**config.mk**
```make
export PLATFORM = asap7
export DESIGN_NAME = uart_tx_arbiter
export DESIGN_NICKNAME = d
export VERILOG_FILES = /design/src/rtl/uart_tx_arbiter.sv
export SDC_FILE = /design/constraint.sdc
export NUM_CORES = 1
export LEC_CHECK = 0
export BUFFER_PORTS_ARGS = -buffer_cell BUFx2_ASAP7_75t_R
export CORE_ASPECT_RATIO = 1.4
export CORE_UTILIZATION = 47
export CORNER = WC
export CTS_BUF_LIST = BUFx16f_ASAP7_75t_R
export CTS_CLUSTER_SIZE = 10
export DETAILED_ROUTE_END_ITERATION = 12
export GPL_TIMING_DRIVEN = 0
export PLACE_DENSITY_LB_ADDON = 0.25
export REMOVE_ABC_BUFFERS = 1
export SYNTH_ARGS = -nofsm -noshare
export SYNTH_HDL_FRONTEND = slang
export SYNTH_SLANG_ARGS = --single-unit
```
**constraint.sdc**
```tcl
# times in ps, capacitances in fF
create_clock -name clk -period 442 [get_ports clk]
set_input_delay 22.1 -clock clk [delete_from_list [all_inputs] [get_ports clk]]
set_output_delay 22.1 -clock clk [all_outputs]
set_load 2 [all_outputs]
```
**src/rtl/uart_tx_arbiter.sv**
```systemverilog
// uart_tx_arbiter: shares one UART transmitter between NREQ byte sources using a round-robin
// arbiter. A requester can lock the transmitter for a frame. Each byte is followed through send, busy and idle.
module uart_tx_arbiter #(
   parameter int NREQ        = 4,
   parameter int ACK_TIMEOUT = 16
) (
   input  logic              clk,
   input  logic              rst,
   input  logic [NREQ-1:0]   req_valid,
   input  logic [8*NREQ-1:0] req_data,
   input  logic [NREQ-1:0]   req_lock,
   output logic [NREQ-1:0]   req_ready,
   output logic              tx_send,
   output logic [7:0]        tx_data,
   input  logic              tx_ready,
   output logic [NREQ-1:0]   grant,
   output logic              busy,
   output logic              timeout,
   output logic [1:0]        dbg_state
);
   localparam int PW = $clog2(NREQ);
   localparam int CW = $clog2(ACK_TIMEOUT + 1);

   typedef enum logic [1:0] {
      S_IDLE      = 2'd0,
      S_SEND      = 2'd1,
      S_WAIT_BUSY = 2'd2,
      S_WAIT_IDLE = 2'd3
   } state_t;

   state_t          r_state, w_next;
   logic [PW-1:0]   r_ptr, r_gidx, r_owner, w_win, w_gidx_inc;
   logic            r_lock;
   logic [CW-1:0]   r_cnt;
   logic [7:0]      r_tx_data;
   logic            r_timeout;
   logic [NREQ-1:0] w_elig, w_cand;
   logic [PW:0]     w_sum;
   logic            w_found, w_accept, w_expire, w_done, w_drop;

   // Handshake: byte i is consumed in the cycle req_ready[i]=1 while req_valid[i]=1; the
   // source must hold req_valid/req_data until then and may drop or replace them afterwards.
   assign w_elig     = r_lock ? (NREQ'(1) << r_owner) : '1;
   assign w_cand     = req_valid & w_elig;
   assign w_gidx_inc = (r_gidx == PW'(NREQ - 1)) ? '0 : r_gidx + 1'b1;

   always_comb begin
      w_found = 1'b0;
      w_win   = '0;
      w_sum   = '0;
      for (int i = 0; i < NREQ; i++) begin
         w_sum = {1'b0, r_ptr} + (PW+1)'(i);
         if (w_sum >= (PW+1)'(NREQ)) w_sum = w_sum - (PW+1)'(NREQ);
         if (!w_found && w_cand[w_sum[PW-1:0]]) begin
            w_found = 1'b1;
            w_win   = w_sum[PW-1:0];
         end
      end
   end

   assign w_accept = (r_state == S_IDLE) && !rst && tx_ready && w_found;
   assign w_drop   = (r_state == S_IDLE) && r_lock && !req_valid[r_owner] && !req_lock[r_owner];
   assign w_expire = (r_state == S_WAIT_BUSY) && tx_ready && (r_cnt == CW'(ACK_TIMEOUT - 1));
   assign w_done   = (r_state == S_WAIT_IDLE) && tx_ready;

   always_ff @(posedge clk or posedge rst) begin
      if (rst) r_state <= S_IDLE;
      else     r_state <= w_next;
   end

   always_comb begin
      w_next = r_state;
      case (r_state)
         S_IDLE:      if (w_accept) w_next = S_SEND;
         S_SEND:      w_next = S_WAIT_BUSY;
         S_WAIT_BUSY: begin
            if (!tx_ready)     w_next = S_WAIT_IDLE;
            else if (w_expire) w_next = S_IDLE;
         end
         S_WAIT_IDLE: if (tx_ready) w_next = S_IDLE;
         default:     w_next = S_IDLE;
      endcase
   end

   always_comb begin
      req_ready = '0;
      grant     = '0;
      if (w_accept) req_ready[w_win] = 1'b1;
      if (r_state != S_IDLE) grant[r_gidx] = 1'b1;
      tx_send   = (r_state == S_SEND);
      busy      = (r_state != S_IDLE);
   end

   assign tx_data   = r_tx_data;
   assign timeout   = r_timeout;
   assign dbg_state = r_state;

   // A lost acknowledge releases the lock and moves the pointer on, so one stuck source cannot hold the line.
   always_ff @(posedge clk or posedge rst) begin
      if (rst) begin
         r_ptr     <= '0;
         r_lock    <= 1'b0;
         r_owner   <= '0;
         r_gidx    <= '0;
         r_cnt     <= '0;
         r_tx_data <= 8'h00;
         r_timeout <= 1'b0;
      end else begin
         r_timeout <= w_expire;
         if (r_state == S_WAIT_BUSY) r_cnt <= r_cnt + 1'b1;
         else                        r_cnt <= '0;
         if (w_accept) begin
            r_gidx    <= w_win;
            r_tx_data <= req_data[{w_win, 3'b000} +: 8];
         end
         if (w_expire) begin
            r_lock <= 1'b0;
            r_ptr  <= w_gidx_inc;
         end else if (w_done) begin
            if (req_lock[r_gidx]) begin
               r_lock  <= 1'b1;
               r_owner <= r_gidx;
               r_ptr   <= r_gidx;
            end else begin
               r_lock <= 1'b0;
               r_ptr  <= w_gidx_inc;
            end
         end else if (w_drop) begin
            r_lock <= 1'b0;
         end
      end
   end
endmodule

```
==> impl_metrics.yaml <==
setup_path:
  ff2ff_path_depth: 8
  worstPathArrival_ps: 519
  r2r_end: "tx_data[1]"
  r2r-start: "r_owner[1]"
  r2r_slack_ps: -55
  cp_data_required_time_ps: 464
  path_class: "reg -> reg"
  cp-start-kind: "register"
  endpoint_kind: "register"
  crit_fanout: 8
worst_hold_path:
  hold_depth: 2
  min_path_type: "in -> reg"
  hp-start: "tx_ready"
  min_to: "timeout"
synthesis:
  avgSynthCellArea_um2: 0.134
  ys_seq_area_frac: 0.334
  synth_flop_cell: "DFFASRHQNx1"
  synth_cells: 195
  syn_area_um2: 26.1
  synth_seq_cells: 23
  synth_cell_type_count: 37
  yosysWarnings: 1
  synth_async_sr_flop_share: 1.00
clocking:
  clock_latency_ps: 51
  clk_pin_slew_ps: 16
  htreeDepth: 1
  cts_tree: "done"
  clock_path_buffers: 2
  clock_sinks: 23
  root_buffer: "BUFx16f"
  cts_buffers: 3
detailed_routing:
  via_per_inst: 6.09
  avgRoutedWirePerCell_um: 1.62
  wl_um: 606
  first_pass_iters: 4
  drtIter0Drc: 67
  vias: 2279
  drcViolationCount: 0
  ant_nets: 0
layout:
  synthToLayoutAreaGrowth_pct: 43.0
  num_antenna_cells: 0
  fin_area_um2: 37.3
  nNetsFinal: 354
  stdcell_count: 374
  drive_above_1_share: 0.539
global_route:
  track_usage: 0.0857
  grt-ovfl-total: 0
  grt_max_degree: 15
  grt_pass1_wl_um: 978
  grt_pass1_vias: 2265
run_status:
  failed_checks: "setup timing"
  outcome: "finished, violations left"
sta:
  setup_violations: 12
  slew_headroom: 0.641
  drv_slew: 0
  clock_skew_ps: 2.20
  worst_slew_pin_slew_ps: 115
  period_minus_slack_ps: 497
  fin_tns_setup_ps: -553
  postLayoutSetupSlackWorst_ps: -54.8
  final.period_utilization: 1.12
  rsz0062_at_grt: "yes"
  finalHoldViolCount: 0
  max_clock_freq_ghz: 2.01
floorplan:
  die_h_um: 10.8
  start_util: 0.482
  ioPinCount: 64
  die_area_um2: 89.7
  die-width_um: 8.29
  core-area_um2: 54.1
  rows: 32
placed_design:
  place_inst: 337
  io_buffers: 63
  pre_cts_ws_ps: -117
  dpl_cell_area_um2: 32.9
  place.gp.congestion: 0.532
  dp.final_hpwl_um: 444
power:
  ir_worst_vdd_uv: 2810
  total_power_uw: 392
  p_per_area_nw_per_um2: 10500
  p_leak_uw: 0.416
job:
  maxCapViolCount: 0
[Yosys cell counts (2+ instances only)]
cell         number  area, µm²
AO221x1           4      0.583
AO32x1            2      0.233
AND4x1            2      0.204
AND2x4            2      0.292
OA211x2           2      0.233
AOI211x1          2      0.350
AO21x1           12       1.05
OR2x2             2      0.175
AOI22x1           3      0.437
OR3x1             5      0.437
OA22x2            4      0.583
NOR2x1            5      0.437
AND2x2           10      0.875
AOI21x1           2      0.233
OAI21x1           4      0.467
AND3x1           23       2.01
BUFx3             4      0.350
INVx2             4      0.233
XNOR2x2           2      0.321
NAND2x1          12       1.05
OA31x2            4      0.875
AO21x2            2      0.204
DFFASRHQNx1      23       8.72
BUFx6f            2      0.292
BUFx2             2      0.146
INVx1            20      0.875
OA21x2           21       2.14
OR4x1             3      0.306
AO31x2            4      0.933
[how the worst max path moves through the flow]
stage / endpoint / startpoint / cells after the start / slack [ps]
2_1_floorplan: tx_data[0] / r_owner[0] / 7 / -69
3_3_place_gp: tx_data[0] / r_owner[0] / 7 / -116
3_5_place_dp: tx_data[0] / r_owner[0] / 7 / -117
4_1_cts: tx_data[1] / r_owner[0] / 7 / -49
5_1_grt: tx_data[1] / r_owner[1] / 8 / -69
6_report: tx_data[1] / r_owner[1] / 8 / -55
[layout make-up]
cell class	count	area, µm²
fillers	305	16.9
multi-input cells	137	15.4
flip-flops and latches	23	8.72
repair buffers	98	8.00
well taps	64	1.87
inverters	25	1.18
tie cells	23	1.01
clock buffers	3	0.962
clock inverters	1	0.0875
[state kept, by name, summed over array words and instances (netlist names)]
register and count:
r_owner 2, r_ptr 2, r_cnt 5, r_gidx 2, dbg_state 2, timeout 1, tx_data 8, r_lock 1
[where the power goes]
| part | switching (µW) | leakage (µW) | internal (µW) |
|---|---|---|---|
| logic | 115 | 0.339 | 127 |
| clock network | 18.8 | 0.0226 | 37.7 |
| registers | 19.9 | 0.0538 | 73.5 |
| total | 154 | 0.416 | 238 |
[cells in the final DEF (no fill, tap or decap), types with 2 or more instances in the layout]
master / instances
OAI21x1: 4
OR2x2: 2
AO31x2: 4
OA22x2: 4
INVx1: 20
OA31x2: 4
TIEHIx1: 23
OA211x2: 2
AND2x4: 4
OA21x2: 21
NAND2x1: 11
BUFx16f: 3
AOI211x1: 2
AND4x1: 2
AOI21x1: 2
BUFx6f: 10
BUFx2: 79
AND3x1: 23
NOR2x1: 5
DFFASRHQNx1: 23
INVx2: 4
AOI22x1: 3
AND2x2: 8
AO221x1: 4
OR3x1: 5
XNOR2x2: 2
OR4x1: 3
NAND2x2: 2
AO21x2: 4
AO21x1: 10
BUFx3: 9
[layer usage]
layer,part of all wire,up-vias,track usage,wire (µm)
M7,0,-,0,0
M5,0.050,0,0.0319,30
M1,-,890,-,-
M2,0.33,1222,0.159,202
M3,0.53,134,0.197,321
M6,0,0,0,0
M4,0.086,33,0.0258,52
[metrics by stage]
step | util | hold slack, ps
2_1_floorplan | - | 29.5
3_3_place_gp | 0.602 | 64.7
3_5_place_dp | 0.607 | 55.4
4_1_cts | 0.674 | 8.29
5_1_grt | 0.689 | 9.66
6_report | 0.689 | 9.02
[cells by family (layout without fill, tap and decap cells)]
| family | count (synthesis) | after routing | share of synthesized area |
|---|---|---|---|
| AO/OA/AOI/OAI | 66 | 66 | 0.319 |
| flip-flops | 23 | 23 | 0.334 |
| AND/OR/NAND/NOR | 67 | 67 | 0.239 |
| other | 1 | 23 | 0.00168 |
| XOR/XNOR | 4 | 4 | 0.0252 |
| buffers and inverters | 34 | 127 | 0.0800 |
[what timing repair did]
| item | 4_1_cts | 5_1_grt |
|---|---|---|
| resized for setup | 13 | 4 |
| hold buffers | 1 | 0 |
| setup buffers | 24 | 9 |
| cloned | 0 | 0 |
| pin swaps | 20 | 4 |
| endpoints found under the setup margin | 15 | 17 |
| endpoints found under the hold margin | 6 | 0 |
[critical path: stages, from the launching register on]
cell and delay [ps]:
DFFASRHQNx1 116, INVx2 22, AO21x1 46, AO32x1 58, AOI22x1 53, BUFx3 56
AND3x1 42, OA21x2 36, OA31x2 38
Note: power is estimated with default switching activity, not from simulation.
